**config.mk**
```make
export PLATFORM = asap7
export DESIGN_NAME = updown_counter_p
export DESIGN_NICKNAME = d
export VERILOG_FILES = /design/src/rtl/updown_counter_p.sv
export SDC_FILE = /design/constraint.sdc
export NUM_CORES = 1
export LEC_CHECK = 0
export BUFFER_PORTS_ARGS = -buffer_cell BUFx2_ASAP7_75t_R
export CORE_ASPECT_RATIO = 0.9
export CORE_MARGIN = 1
export CORE_UTILIZATION = 50
export CORNER = BC
export CTS_BUF_LIST = BUFx4_ASAP7_75t_R BUFx8_ASAP7_75t_R
export DETAILED_ROUTE_END_ITERATION = 7
export PLACE_DENSITY = 0.76
export REMOVE_ABC_BUFFERS = 1
export SYNTH_ARGS = -nofsm -noshare
export SYNTH_HDL_FRONTEND = slang
export SYNTH_SLANG_ARGS = --single-unit
```
**constraint.sdc**
```tcl
# times in ps, capacitances in fF
create_clock -name clk -period 210 [get_ports clk]
set_clock_uncertainty 15 [all_clocks]
set_input_delay 31.5 -clock clk [delete_from_list [all_inputs] [get_ports clk]]
set_output_delay 31.5 -clock clk [all_outputs]
set_load 1 [all_outputs]
```
**src/rtl/updown_counter_p.sv**
```systemverilog
// updown_counter_p -- modulo-(MAX_VAL+1) up/down counter with load, wrap or saturate, and
// overflow/underflow flags.
//
// Parameters:
//   WIDTH   : counter width in bits (2..32)
//   MAX_VAL : top count; the counter runs modulo MAX_VAL+1
//   STEP    : amount added or subtracted on each enabled cycle (1..MAX_VAL)
//
// Ports:
//   clk       : clock, all state changes on the rising edge
//   rst       : asynchronous active-low reset (c, ovf, unf -> 0)
//   en        : count enable
//   up        : direction, 1 = up, 0 = down
//   load      : synchronous load strobe, has priority over en
//   load_val  : value to load, clamped to MAX_VAL
//   sat_mode  : 1 = saturate at the bounds, 0 = wrap
//   clr_flags : clears sticky ovf/unf (ignored unless sticky flags are built in)
//   c         : registered count
//   tc        : terminal count, combinational (c at the bound in the current direction)
//   ovf       : registered overflow flag
//   unf       : registered underflow flag
//
// Build option:
//   UPDN_STICKY_FLAGS_EN defined   : ovf/unf hold until clr_flags; a new event on the same
//                                    edge as clr_flags wins.
//   UPDN_STICKY_FLAGS_EN undefined : ovf/unf are one-cycle pulses after the event edge.

module updown_counter_p #(
   parameter int unsigned      WIDTH   = 8,
   parameter logic [WIDTH-1:0] MAX_VAL = {WIDTH{1'b1}},
   parameter logic [WIDTH-1:0] STEP    = {{(WIDTH-1){1'b0}}, 1'b1}
) (
   input  logic             clk,
   input  logic             rst,
   input  logic             en,
   input  logic             up,
   input  logic             load,
   input  logic [WIDTH-1:0] load_val,
   input  logic             sat_mode,
   input  logic             clr_flags,
   output logic [WIDTH-1:0] c,
   output logic             tc,
   output logic             ovf,
   output logic             unf
);

   logic [WIDTH-1:0] r_c;
   logic             r_ovf;
   logic             r_unf;

   // All range arithmetic is done one bit wider so c+STEP and MAX_VAL+1 cannot overflow.
   logic [WIDTH:0] w_one;
   logic [WIDTH:0] w_c_ext;
   logic [WIDTH:0] w_max_ext;
   logic [WIDTH:0] w_step_ext;
   logic [WIDTH:0] w_ld_ext;
   logic [WIDTH:0] w_sum;
   logic [WIDTH:0] w_up_wrap;
   logic [WIDTH:0] w_dn_wrap;
   logic           w_up_over;
   logic           w_dn_under;
   logic [WIDTH:0] w_c_nxt_ext;
   logic           w_ovf_evt;
   logic           w_unf_evt;
   logic           w_unused;

   assign w_one      = {{WIDTH{1'b0}}, 1'b1};
   assign w_c_ext    = {1'b0, r_c};
   assign w_max_ext  = {1'b0, MAX_VAL};
   assign w_step_ext = {1'b0, STEP};
   assign w_ld_ext   = {1'b0, load_val};

   assign w_sum      = w_c_ext + w_step_ext;
   assign w_up_over  = (w_sum > w_max_ext);
   assign w_dn_under = (w_c_ext < w_step_ext);
   // Wrapped results: c+STEP-(MAX_VAL+1) going up, c+(MAX_VAL+1)-STEP going down.
   assign w_up_wrap  = w_sum - w_max_ext - w_one;
   assign w_dn_wrap  = w_c_ext + w_max_ext + w_one - w_step_ext;

   always_comb begin
      w_c_nxt_ext = w_c_ext;
      w_ovf_evt   = 1'b0;
      w_unf_evt   = 1'b0;
      if (load) begin
         w_c_nxt_ext = (w_ld_ext > w_max_ext) ? w_max_ext : w_ld_ext;
      end else if (en) begin
         if (up) begin
            if (w_up_over) begin
               w_ovf_evt   = 1'b1;
               w_c_nxt_ext = sat_mode ? w_max_ext : w_up_wrap;
            end else begin
               w_c_nxt_ext = w_sum;
            end
         end else begin
            if (w_dn_under) begin
               w_unf_evt   = 1'b1;
               w_c_nxt_ext = sat_mode ? '0 : w_dn_wrap;
            end else begin
               w_c_nxt_ext = w_c_ext - w_step_ext;
            end
         end
      end
   end

   always_ff @(posedge clk or negedge rst) begin
      if (!rst) begin
         r_c   <= '0;
         r_ovf <= 1'b0;
         r_unf <= 1'b0;
      end else begin
         r_c <= w_c_nxt_ext[WIDTH-1:0];
`ifdef UPDN_STICKY_FLAGS_EN
         // Set wins over clear so an event coinciding with clr_flags is not lost.
         r_ovf <= w_ovf_evt | (r_ovf & ~clr_flags);
         r_unf <= w_unf_evt | (r_unf & ~clr_flags);
`else
         r_ovf <= w_ovf_evt;
         r_unf <= w_unf_evt;
`endif
      end
   end

   // Top bit of the next value is always 0 (result <= MAX_VAL); clr_flags is only
   // consumed in the sticky build.
   assign w_unused = ^{clr_flags, w_c_nxt_ext[WIDTH]};

   assign c   = r_c;
   assign ovf = r_ovf;
   assign unf = r_unf;
   assign tc  = up ? (r_c == MAX_VAL) : (r_c == '0);

endmodule

```
==> results of run 1 <==
-- logic make-up (layout without fill, tap and decap cells) --
group / Yosys count / in the layout / synth area share, %
flops: 10 / 10 / 26.0
compound gates: 25 / 25 / 24.4
simple gates: 42 / 42 / 30.3
xor+xnor: 6 / 6 / 6.61
buf+inv: 27 / 62 / 12.3
other cells: 1 / 10 / 0.300
-- Yosys cell counts (all sizes together) (3+ instances only) --
library cell	n
OA21	3
NOR2	9
AND2	7
XNOR2	6
OR3	7
BUF	10
INV	17
NAND2	6
AO221	6
OR4	4
DFFASRHQN	10
AO222	4
AOI211	4
-- state kept, by name, summed over array words and instances (netlist names) --
signal / cells
c: 8
ovf: 1
unf: 1
-- worst reg2reg max path, delay by kind of cell, from the launching register on --
kind | cells | stage delay (ps)
simple gates | 2 | 72
flops | 1 | 50
buf+inv | 1 | 19
compound gates | 2 | 44
-- final timing paths --
path                       cells after the start               end        startpoint
min in group asynchronous                      3     unf$_DFF_PN0_               rst
min reg2reg                                    3  c[1]$_DFFE_PN0P_  c[1]$_DFFE_PN0P_
max in group asynchronous                      3  c[3]$_DFFE_PN0P_               rst
max                                            4                tc  c[1]$_DFFE_PN0P_
max reg2reg                                    5  c[5]$_DFFE_PN0P_  c[1]$_DFFE_PN0P_
min                                            2  c[2]$_DFFE_PN0P_       load_val[2]
-- cell type report --
type,count,area (um2),area share (%)
multi-input combinational,73,8.94,48.2
sequential,10,3.79,20.4
timing repair buffer,42,3.28,17.7
tap,36,1.05,5.66
inverter,17,0.744,4.01
tie,10,0.437,2.36
clock buffer,3,0.306,1.65
-- per-layer routing --
layer / wire length [um] / vias up / global-route usage [%]
M7: 0 / - / 0
M6: 0 / 0 / 0
M5: 13 / 0 / 3.46
M4: 34 / 18 / 1.83
M3: 145 / 75 / 13.8
M2: 113 / 649 / 16.0
M1: - / 473 / -
-- per-stage QoR --
stage | instance area [um2] | hold WS (ps) | cells | setup TNS (ps)
2_1_floorplan | 13.9 | -0.403 | 110 | 0
3_3_place_gp | 17.5 | 21.3 | 179 | 0
3_5_place_dp | 17.5 | 21.5 | 179 | 0
4_1_cts | 18.5 | 0.434 | 190 | -9.52
5_1_grt | 18.5 | 0.173 | 191 | -15.0
6_report | 18.5 | 0.822 | 191 | -11.3
-- cell usage in the layout, fill, tap and decap left out, types with 3 or more instances in the layout --
cell                     instances
BUFx2_ASAP7_75t_R               27
INVx1_ASAP7_75t_R               17
BUFx3_ASAP7_75t_R               15
DFFASRHQNx1_ASAP7_75t_R         10
TIEHIx1_ASAP7_75t_R             10
NOR2x1_ASAP7_75t_R               9
AND2x2_ASAP7_75t_R               7
NAND2x1_ASAP7_75t_R              6
OR3x1_ASAP7_75t_R                6
XNOR2x2_ASAP7_75t_R              6
AO221x1_ASAP7_75t_R              6
AOI211x1_ASAP7_75t_R             4
AO222x2_ASAP7_75t_R              4
OR4x1_ASAP7_75t_R                3
OA21x2_ASAP7_75t_R               3
BUFx4_ASAP7_75t_R                3
-- repair_timing --
action / CTS / global route
endpoints found under the setup margin: 1 / 1
pin swaps: 4 / 0
resized for setup: 1 / 0
setup buffers: 5 / 0
endpoints found under the hold margin: 11 / 1
hold buffers: 3 / 1
-- where the power goes --
group / switching, mW / leakage, nW / total [mW] / internal, mW
Sequential: 0.00851 / 1.12 / 0.0706 / 0.0621
Combinational: 0.0550 / 8.28 / 0.118 / 0.0631
Clock: 0.0231 / 0.228 / 0.0572 / 0.0341
Total: 0.0866 / 9.63 / 0.246 / 0.159
==> results.md, run 1 <==
CTS:
- The tree built by TritonCTS fans out to 10 sinks.
- CTS placed an instance of BUFx4_ASAP7_75t_R at the clock tree root.
- In this run the number of H-tree levels came out at 1.
- After clock tree synthesis, the clock-pin slew on the worst setup and hold paths is 11 ps.
- The clock passes through at most 2 buffers.
- TritonCTS built the clock tree.
- Buffers inserted during clock tree synthesis total 3.
- The clock reaches the later pin of the worst-skew pair after 35 ps.

Power and ir drop:
- The worst-case IR drop observed on VDD is 0.00772 V.
- Dividing total power by cell area gives a power density of 13300 mW/mm2.
- The leakage component of the power is 9.63 nW.
- The total power is 246 uW.

Logic synthesis:
- The synthesized netlist contains 31 unique library cells.
- Among all flip-flop cells after synthesis, the most frequent one is DFFASRHQNx1_ASAP7_75t_R.
- By area the synthesized netlist is led by DFFASRHQNx1_ASAP7_75t_R 26%, XNOR2x2_ASAP7_75t_R 6.6%, AO221x1_ASAP7_75t_R 6.0%, NOR2x1_ASAP7_75t_R 5.4%, INVx1_ASAP7_75t_R 5.1%.
- Counting flops and latches in the post-synthesis netlist gives 10.
- The total number of yosys warnings is 1.
- The post-synthesis instance total is 111.
- Summing every instance area after synthesis gives 14.6 um2.
- The largest total area in the synthesized netlist belongs to DFFASRHQNx1_ASAP7_75t_R.
- The share of flip-flops with an asynchronous set or reset after synthesis is 100%.
- Dividing the synthesized area by the synthesized cell count gives 0.131 um2.
- The area share of the largest cell type after synthesis is 26.0%.
- Summing the sequential cell areas from Yosys gives 26.0% of the chip area.

Detailed routing:
- After detailed routing, the average wire length per cell comes to 1.61 um.
- The number of design-rule violations left by the first detailed-router iteration is 25.
- The number of routed nets with antenna violations is 0.
- The number of detailed-routing iterations run before antenna repair is 3.
- The residual DRC count is 0.
- The post-detailed-routing wire length is 307 um.
- The routed via count divided by cell count is 6.36.
- Across all layers, the routed design uses 1215 vias.

Floorplanning:
- The region available for standard cell placement spans 27.3 um2.
- The floorplan has 18 rows.
- The number of ports placed on the die boundary is 26.
- The height of the die is 7.12 um.
- The die outline width is 7.69 um.
- The die covers 54.7 um2.
- Once the floorplan was initialized, standard cells occupied 53.4% of the core.

Status:
- The flow ran to the end, but the final reports show violations.
- The final reports fail on negative setup slack.

Hold path:
- The path class of the lowest-slack min-delay path is in -> reg.

Run:
- The tool flagged a number of max-cap violations equal to 0.

STA:
- The final-report max-slew violation count is 0.
- The worst path uses 105% of the clock period.
- The post-route worst setup slack is -11.3 ps.
- Setup repair after global routing could not meet its margin everywhere.
- The final number of setup-violating endpoints is 1.
- The slew at the pin closest to its max-slew limit is 62.1 ps.
- The number of hold violations in the final report is 0.
- The normalized max-slew margin is 80.6%.
- Based on the critical path, the design can be clocked at up to 4.52 GHz.
- The time the worst path needs with I/O delays and setup is 221 ps.

Place:
- The detailed placer's ending HPWL is 241 um.
- The placer's final routability congestion estimate is 0.487.
- The port buffer count is 24.
- OpenSTA, run right after detailed placement, puts the worst setup slack at 13.2 ps.

Setup path:
- STA puts the critical path data arrival time at 175 ps.
- The data required time at the worst endpoint is 164 ps.
- The classification of the worst setup path is reg -> out.
- STA classifies the critical path endpoint as an output port.
- Along the worst path, the maximum fanout reaches 4.
- The family of cells with the greatest summed delay on the critical path is simple AND/OR/NAND/NOR gates.
- The stage delay of the slowest cell on the critical path is 50 ps.
- The number of buffers and inverters on the critical path is 1.
- The worst setup path is launched from a register.
- The critical path goes through OR4x2 -> OR4x1 -> NAND2x1 -> BUFx3.
- The minimum setup slack among reg-to-reg paths is 5 ps.
- The library cell contributing the largest single delay on the critical path is DFFASRHQNx1_ASAP7_75t_R.

Layout:
- The number of antenna diodes is 0.
- Measured on the finished design, the core utilization comes to 67.9%.
- Of the cells placed in the final design, the portion with a size suffix greater than 1 is 47.1%.
- From synthesis to final layout, the design area changed by 27.3%.
- The layout net count is 172.
- Fill cells in the final layout number 137.

GRT:
- After global routing the overflow that remains totals 0.
- Entering global routing, the biggest net connects 15 pins.
- The combined global-route utilization of all metal layers is 7.17%.
- The first global-routing pass estimated 497 um of wire.
- The via count of the first global-routing pass is 1140.
(Power assumes the default switching activity.)
==> run 2, diff against run 1 <==
Settings changed: CAP_MARGIN from default to 40, SKIP_CTS_REPAIR_TIMING from default to 1.
Clock period 210 ps to 230 ps, I/O delays scaled along.
==> run 2 against run 1 <==
The flow still finishes with violations (negative setup slack). Highest routed layer unchanged. Global-route usage is 0.19 points lower. Critical endpoint unchanged. Utilization shrank 0.53 points. Setup slack improved by 9.0 ps. Register-to-register slack better by 12 ps. Largest cell class unchanged.
==> results.md, run 2 (synthesized netlist as in run 1, its figures left out) <==
Detailed routing:
- The number of design-rule violations left by the first detailed-router iteration was 27 (was 25).
- The detailed-route via count was 1228 (was 1215).
- The post-detailed-routing wire length is 290 um (was 307 um).
- The number of detailed-routing iterations run before antenna repair is 3 (unchanged).
- The routed length on M2 is 112 um (was 113 um).
- The M4 wire length is 31 um (was 34 um).
- The routed via count divided by cell count is 6.50 (was 6.36).
- The average detailed-routed wire length per instance came to 1.53 um (was 1.61 um).
- The number of routed nets with antenna violations came to 0 (unchanged).
- The M3 routed wirelength came to 129 um (was 145 um).
- The residual DRC count came to 0 (unchanged).

Setup path:
- The sort of element at the start of the critical path was a register (unchanged).
- The buffers plus inverters on the worst setup path is 1 (unchanged).
- The startpoint of the worst setup timing path is c[3]$_DFFE_PN0P_ (was c[1]$_DFFE_PN0P_).
- The family of cells with the greatest summed delay on the critical path is simple AND/OR/NAND/NOR gates (unchanged).
- The library cell contributing the largest single delay on the critical path is DFFASRHQNx1_ASAP7_75t_R (unchanged).
- The stage delay of the slowest cell on the critical path is 47 ps (was 50 ps).
- The arrival time reported for the critical path endpoint is 183 ps (was 175 ps).
- The classification of the worst setup path is reg -> out (unchanged).
- The data required time at the worst endpoint came to 181 ps (was 164 ps).
- Series of cell instances along the critical path: OR4x2 -> OR4x1 -> NAND2x1 -> BUFx3 (unchanged).
- The biggest fanout along the worst timing path was 5 (was 4).
- The start of the worst register-to-register path is c[0]$_DFFE_PN0P_ (was c[1]$_DFFE_PN0P_).
- The endpoint kind of the worst setup timing path is an output port (unchanged).

Layout:
- The layout net count is 170 (was 172).
- Commonest cells after routing, fill and taps aside: 25 x BUFx2_ASAP7_75t_R, 17 x INVx1_ASAP7_75t_R, 15 x BUFx3_ASAP7_75t_R, 10 x DFFASRHQNx1_ASAP7_75t_R, 10 x TIEHIx1_ASAP7_75t_R (was 27 x BUFx2_ASAP7_75t_R, 17 x INVx1_ASAP7_75t_R, 15 x BUFx3_ASAP7_75t_R, 10 x DFFASRHQNx1_ASAP7_75t_R, 10 x TIEHIx1_ASAP7_75t_R).
- The number of antenna diodes is 0 (unchanged).
- The ratio of cells with drive above 1 in the final layout is 46.4% (was 47.1%).
- The fill cell instance count of the final layout is 148 (was 137).
- The flip-flop count of the largest register after layout came to 8 (unchanged).
- The count of non-filler cells in the finished layout came to 189 (was 191).
- The signed area change from the synthesized netlist to the final layout was 26.3% (was 27.3%).
- The most common library cell in the layout ignoring fill and taps is BUFx2_ASAP7_75t_R (unchanged).

Floorplanning:
- The die outline width was 7.69 um (unchanged).
- The placement row count came to 18 (unchanged).
- The number of ports placed on the die boundary came to 26 (unchanged).
- The starting utilization of the core area is 53.4% (unchanged).
- The overall die area is 54.7 um2 (unchanged).
- The area of the core region came to 27.3 um2 (unchanged).
- The height of the die is 7.12 um (unchanged).

Power and ir drop:
- The largest voltage drop on the vdd net is 0.00620 V (was 0.00772 V).
- The leakage component of the power was 9.46 nW (was 9.63 nW).
- The power density of the placed cells is 12200 mW/mm2 (was 13300 mW/mm2).

Place:
- The detailed placer's ending HPWL is 234 um (was 241 um).
- The port buffer count is 24 (unchanged).
- The placer's final routability congestion estimate is 0.479 (was 0.487).
- The number of cells after detailed placement is 178 (was 179).

GRT:
- The combined global-route utilization of all metal layers is 6.98% (was 7.17%).
- The via count of the first global-routing pass is 1113 (was 1140).
- The remaining global-route overflow came to 0 (unchanged).
- The first-pass GRT wire length is 491 um (was 497 um).
- The largest net degree at the start of global routing is 15 (unchanged).

CTS:
- The clock transition time at the flip-flop clock pins of the worst setup and hold paths is 10 ps (was 11 ps).
- The clock insertion delay at the later pin of the skew report came to 35 ps (about the same).
- The number of clock sinks is 10 (unchanged).
- The TritonCTS clock tree is built (unchanged).
- The number of buffers created by CTS is 3 (unchanged).
- The level count of the clock H-tree is 1 (unchanged).
- The maximum buffer depth of the clock tree is 2 (unchanged).
- The buffer type at the clock tree root is BUFx4_ASAP7_75t_R (unchanged).

Hold path:
- The path class of the lowest-slack min-delay path is in -> reg (unchanged).
- The origin of the worst min-delay path is load_val[0] (was load_val[2]).

STA:
- The post-route worst setup slack is -2.36 ps (was -11.3 ps).
- The final number of setup-violating endpoints is 1 (unchanged).
- The slew at the pin closest to its max-slew limit is 63.0 ps (was 62.1 ps).
- Static timing analysis puts the maximum clock frequency at 4.30 GHz.
- The normalized max-slew margin is 80.3% (was 80.6%).
- The number of hold violations in the final report is 0 (unchanged).
- The final-report max-slew violation count is 0 (unchanged).
- In the finished design, the share of the clock period the worst path needs comes to 101%.
- The aggregate negative setup slack is -2.36 ps (was -11.3 ps).
- RSZ-0062 raised after global routing: true (unchanged).
- The worst path in the final design needs a cycle of 232 ps, including I/O delays and setup.

Run:
- The number of maximum-capacitance constraint violations is 0 (unchanged).

Status:
- Status: finished with violations (unchanged).
- Violations in the final reports: negative setup slack (unchanged).
run 2: cell count changes in the layout (fill, tap and decap cells not counted), sizes merged:
| cell | change |
|---|---|
| BUF | -2 |
run 2: routing by layer:
| layer | global-route usage (%) | vias up | share of wire (%) |
|---|---|---|---|
| M7 | 0 | - | 0 |
| M6 | 0 | 0 | 0 |
| M5 | 3.70 | 0 | 5.5 |
| M4 | 1.38 | 15 | 11 |
| M3 | 12.0 | 89 | 44 |
| M2 | 17.3 | 655 | 39 |
| M1 | - | 469 | - |
run 2: where the power goes:
group	switching (mW)	total, mW	internal [mW]
clock	0.0205	0.0516	0.0311
sequential	0.00748	0.0642	0.0567
combinational	0.0501	0.108	0.0579
total	0.0780	0.224	0.146
run 2: cell type report:
| type | count | area, um2 | area share (%) |
|---|---|---|---|
| clock buffers | 3 | 0.306 | 1.66 |
| repair buffers | 40 | 3.13 | 17.0 |
| tie cells | 10 | 0.437 | 2.38 |
| well taps | 36 | 1.05 | 5.71 |
| multi-input cells | 73 | 8.94 | 48.6 |
| inverters | 17 | 0.744 | 4.04 |
| flip-flops and latches | 10 | 3.79 | 20.6 |
run 2: worst reg2reg max path: stages (launching register included):
cell and delay, ps:
DFFASRHQNx1_ASAP7_75t_R 47, BUFx3_ASAP7_75t_R 19, BUFx3_ASAP7_75t_R 12, BUFx3_ASAP7_75t_R 16, OR5x1_ASAP7_75t_R 35, XNOR2x2_ASAP7_75t_R 22
NAND3x1_ASAP7_75t_R 12, AO222x2_ASAP7_75t_R 20
run 2: final timing paths:
check	endpoint	slack (ps)	cells after the start
worst max register to register	c[5]$_DFFE_PN0P_	18	7
min in group asynchronous	c[6]$_DFFE_PN0P_	6	3
worst min register to register	c[6]$_DFFE_PN0P_	62	4
worst max-delay path	tc	-2	4
worst min-delay path	c[0]$_DFFE_PN0P_	2	2
max in group asynchronous	c[0]$_DFFE_PN0P_	183	3
run 2: metrics by stage:
stage	hold WS [ps]	setup WS [ps]	area (um2)	utilization (%)	total power [mW]
floorplan	2.60	23.8	13.9	-	0.136
global placement	24.2	27.1	17.4	63.8	0.167
detailed placement	24.2	26.3	17.4	63.8	0.168
CTS	-15.7	-11.9	17.7	64.9	0.219
global route	1.43	-6.72	18.4	67.4	0.232
finish	2.37	-2.36	18.4	67.4	0.224
==> run 3, diff against run 2 <==
Settings changed: CTS_BUF_LIST BUFx4_ASAP7_75t_R BUFx8_ASAP7_75t_R to BUFx16f_ASAP7_75t_R.
Clock period 230 ps to 300 ps, I/O delays scaled along.
==> run 3 against run 2 <==
Largest cell class unchanged. Routed wire length up 5.5%. Flip-flop and latch count unchanged. The run now ends clean. First-iteration DRC count down 22%.
==> results.md, run 3 (synthesized netlist as in run 1, its figures left out) <==
Status:
- Status: complete, no violations (was finished with violations).

CTS:
- The number of clock sinks is 10 (unchanged).
- The level count of the clock H-tree was 1 (unchanged).
- The TritonCTS clock tree is built (unchanged).
- The maximum buffer depth of the clock tree came to 2 (unchanged).
- The clock insertion delay at the later pin of the skew report came to 28 ps (was 35 ps).
- The buffer type at the clock tree root is BUFx16f_ASAP7_75t_R (was BUFx4_ASAP7_75t_R).
- The clock transition time at the flip-flop clock pins of the worst setup and hold paths came to 7 ps (was 10 ps).
- The number of buffers created by CTS was 3 (unchanged).

Setup path:
- The logic depth of the worst register-to-register path is 4 (was 7).
- The minimum setup slack among reg-to-reg paths is 80 ps (was 18 ps).
- The number of cells on the critical path is 4 (unchanged).
- The stage delay of the slowest cell on the critical path is 64 ps (was 47 ps).
- The arrival time reported for the critical path endpoint is 207 ps (was 183 ps).
- The buffers plus inverters on the worst setup path was 1 (unchanged).
- The family of cells with the greatest summed delay on the critical path is simple AND/OR/NAND/NOR gates (unchanged).
- The start of the worst register-to-register path is c[0]$_DFFE_PN0P_ (unchanged).
- The biggest fanout along the worst timing path came to 10 (was 5).
- The data required time at the worst endpoint is 240 ps (was 181 ps).
- The endpoint kind of the worst setup timing path was an output port (unchanged).
- Series of cell instances along the critical path: OR4x2 -> OR4x1 -> NAND2x1 -> BUFx2 (was OR4x2 -> OR4x1 -> NAND2x1 -> BUFx3).
- The destination of the worst register-to-register timing path is c[6]$_DFFE_PN0P_ (was c[5]$_DFFE_PN0P_).
- The sort of element at the start of the critical path was a register (unchanged).
- The library cell contributing the largest single delay on the critical path is DFFASRHQNx1_ASAP7_75t_R (unchanged).
- The classification of the worst setup path is reg -> out (unchanged).

Floorplanning:
- The overall die area is 54.7 um2 (unchanged).
- The starting utilization of the core area was 53.4% (unchanged).
- The die outline width is 7.69 um (unchanged).
- The height of the die came to 7.12 um (unchanged).
- The placement row count is 18 (unchanged).
- The area of the core region came to 27.3 um2 (unchanged).
- The number of ports placed on the die boundary is 26 (unchanged).

GRT:
- The combined global-route utilization of all metal layers is 7.16% (was 6.98%).
- The first-pass GRT wire length is 497 um (was 491 um).
- The remaining global-route overflow is 0 (unchanged).
- The via count of the first global-routing pass is 1160 (was 1113).
- The largest net degree at the start of global routing came to 15 (unchanged).

Place:
- The placer's final routability congestion estimate is 0.481 (was 0.479).
- The detailed placer's ending HPWL is 229 um (was 234 um).
- The number of cells after detailed placement came to 170 (was 178).
- The pre-CTS setup slack is 63.5 ps (was 26.3 ps).
- The placed instance area is 16.7 um2 (was 17.4 um2).
- The port buffer count is 24 (unchanged).

STA:
- The routed design could run at a clock period as short as 267 ps.
- The aggregate negative setup slack is 0 ps (was -2.36 ps).
- The slew at the pin closest to its max-slew limit is 65.4 ps (was 63.0 ps).
- The post-route worst setup slack is 33.3 ps (was -2.36 ps).
- The maximum clock rate is 3.75 GHz.
- RSZ-0062 raised after global routing: false (was true).
- The share of the clock period used by the worst path is 88.9%.
- The final-report max-slew violation count is 0 (unchanged).
- The final number of setup-violating endpoints came to 0 (was 1).
- The worst-case hold slack is 3.72 ps (was 2.37 ps).
- The normalized max-slew margin came to 79.6% (was 80.3%).
- The number of hold violations in the final report is 0 (unchanged).

Detailed routing:
- The routed via count divided by cell count is 6.78 (was 6.50).
- The post-detailed-routing wire length is 306 um (was 290 um).
- The number of design-rule violations left by the first detailed-router iteration is 21 (was 27).
- The residual DRC count is 0 (unchanged).
- The average detailed-routed wire length per instance is 1.76 um (was 1.53 um).
- The number of detailed-routing iterations run before antenna repair is 4 (was 3).
- The detailed-route via count is 1180 (was 1228).
- The number of routed nets with antenna violations is 0 (unchanged).

Layout:
- The fill cell instance count of the final layout was 161 (was 148).
- The count of non-filler cells in the finished layout was 174 (was 189).
- The layout net count was 154 (was 170).
- The number of antenna diodes is 0 (unchanged).
- The most common library cell in the layout ignoring fill and taps was BUFx2_ASAP7_75t_R (unchanged).
- The signed area change from the synthesized netlist to the final layout is 21.7% (was 26.3%).
- The final design instance area without fill is 17.7 um2 (was 18.4 um2).
- The ratio of cells with drive above 1 in the final layout came to 40.6% (was 46.4%).
- Commonest cells after routing, fill and taps aside: 24 x BUFx2_ASAP7_75t_R, 17 x INVx1_ASAP7_75t_R, 10 x DFFASRHQNx1_ASAP7_75t_R, 10 x TIEHIx1_ASAP7_75t_R, 9 x NOR2x1_ASAP7_75t_R (was 25 x BUFx2_ASAP7_75t_R, 17 x INVx1_ASAP7_75t_R, 15 x BUFx3_ASAP7_75t_R, 10 x DFFASRHQNx1_ASAP7_75t_R, 10 x TIEHIx1_ASAP7_75t_R).
- The flip-flop count of the largest register after layout was 8 (unchanged).
- The post-layout utilization of the core is 65.0% (was 67.4%).

Run:
- The number of maximum-capacitance constraint violations is 0 (unchanged).

Power and ir drop:
- The power density of the placed cells is 13600 mW/mm2 (was 12200 mW/mm2).
- The leakage component of the power is 8.90 nW (was 9.46 nW).
- The largest voltage drop on the vdd net is 0.00911 V (was 0.00620 V).
- The total power was 242 uW (was 224 uW).

Hold path:
- The path class of the lowest-slack min-delay path is in -> async (was in -> reg).
run 3: worst max path at each step:
stage	start	slack (ps)	end
global route	c[0]$_DFFE_PN0P_	29	tc
finish	c[0]$_DFFE_PN0P_	33	tc
floorplan	c[0]$_DFFE_PN0P_	87	tc
detailed placement	c[0]$_DFFE_PN0P_	64	tc
CTS	c[0]$_DFFE_PN0P_	35	tc
global placement	c[0]$_DFFE_PN0P_	66	tc
run 3: power breakdown:
group | switching, mW | internal [mW] | leakage, nW
sequential | 0.0133 | 0.0438 | 1.12
clock | 0.0275 | 0.0919 | 1.01
combinational | 0.0293 | 0.0358 | 6.76
total | 0.0700 | 0.172 | 8.90
run 3: worst reg2reg max path: stages, from the launching register on:
cell and delay (ps):
DFFASRHQNx1_ASAP7_75t_R 64, OR4x2_ASAP7_75t_R 50, OR4x1_ASAP7_75t_R 36, OA211x2_ASAP7_75t_R 31, OAI21x1_ASAP7_75t_R 10
run 3: final cells by class:
| type | count | area [um2] | share of cell area, % |
|---|---|---|---|
| clock inverters | 1 | 0.0583 | 0.329 |
| tie cells | 10 | 0.437 | 2.47 |
| well taps | 36 | 1.05 | 5.92 |
| inverters | 17 | 0.744 | 4.19 |
| flip-flops and latches | 10 | 3.79 | 21.4 |
| repair buffers | 24 | 1.75 | 9.87 |
| clock buffers | 3 | 0.962 | 5.43 |
| multi-input cells | 73 | 8.94 | 50.4 |
run 3: metal layers:
metal  part of all wire, %  wire [um]  GRT usage, %
M7                       0          0             0
M6                       0          0             0
M5                     5.6         17          3.86
M4                      10         32          1.91
M3                      46        142          13.8
M2                      37        113          15.4
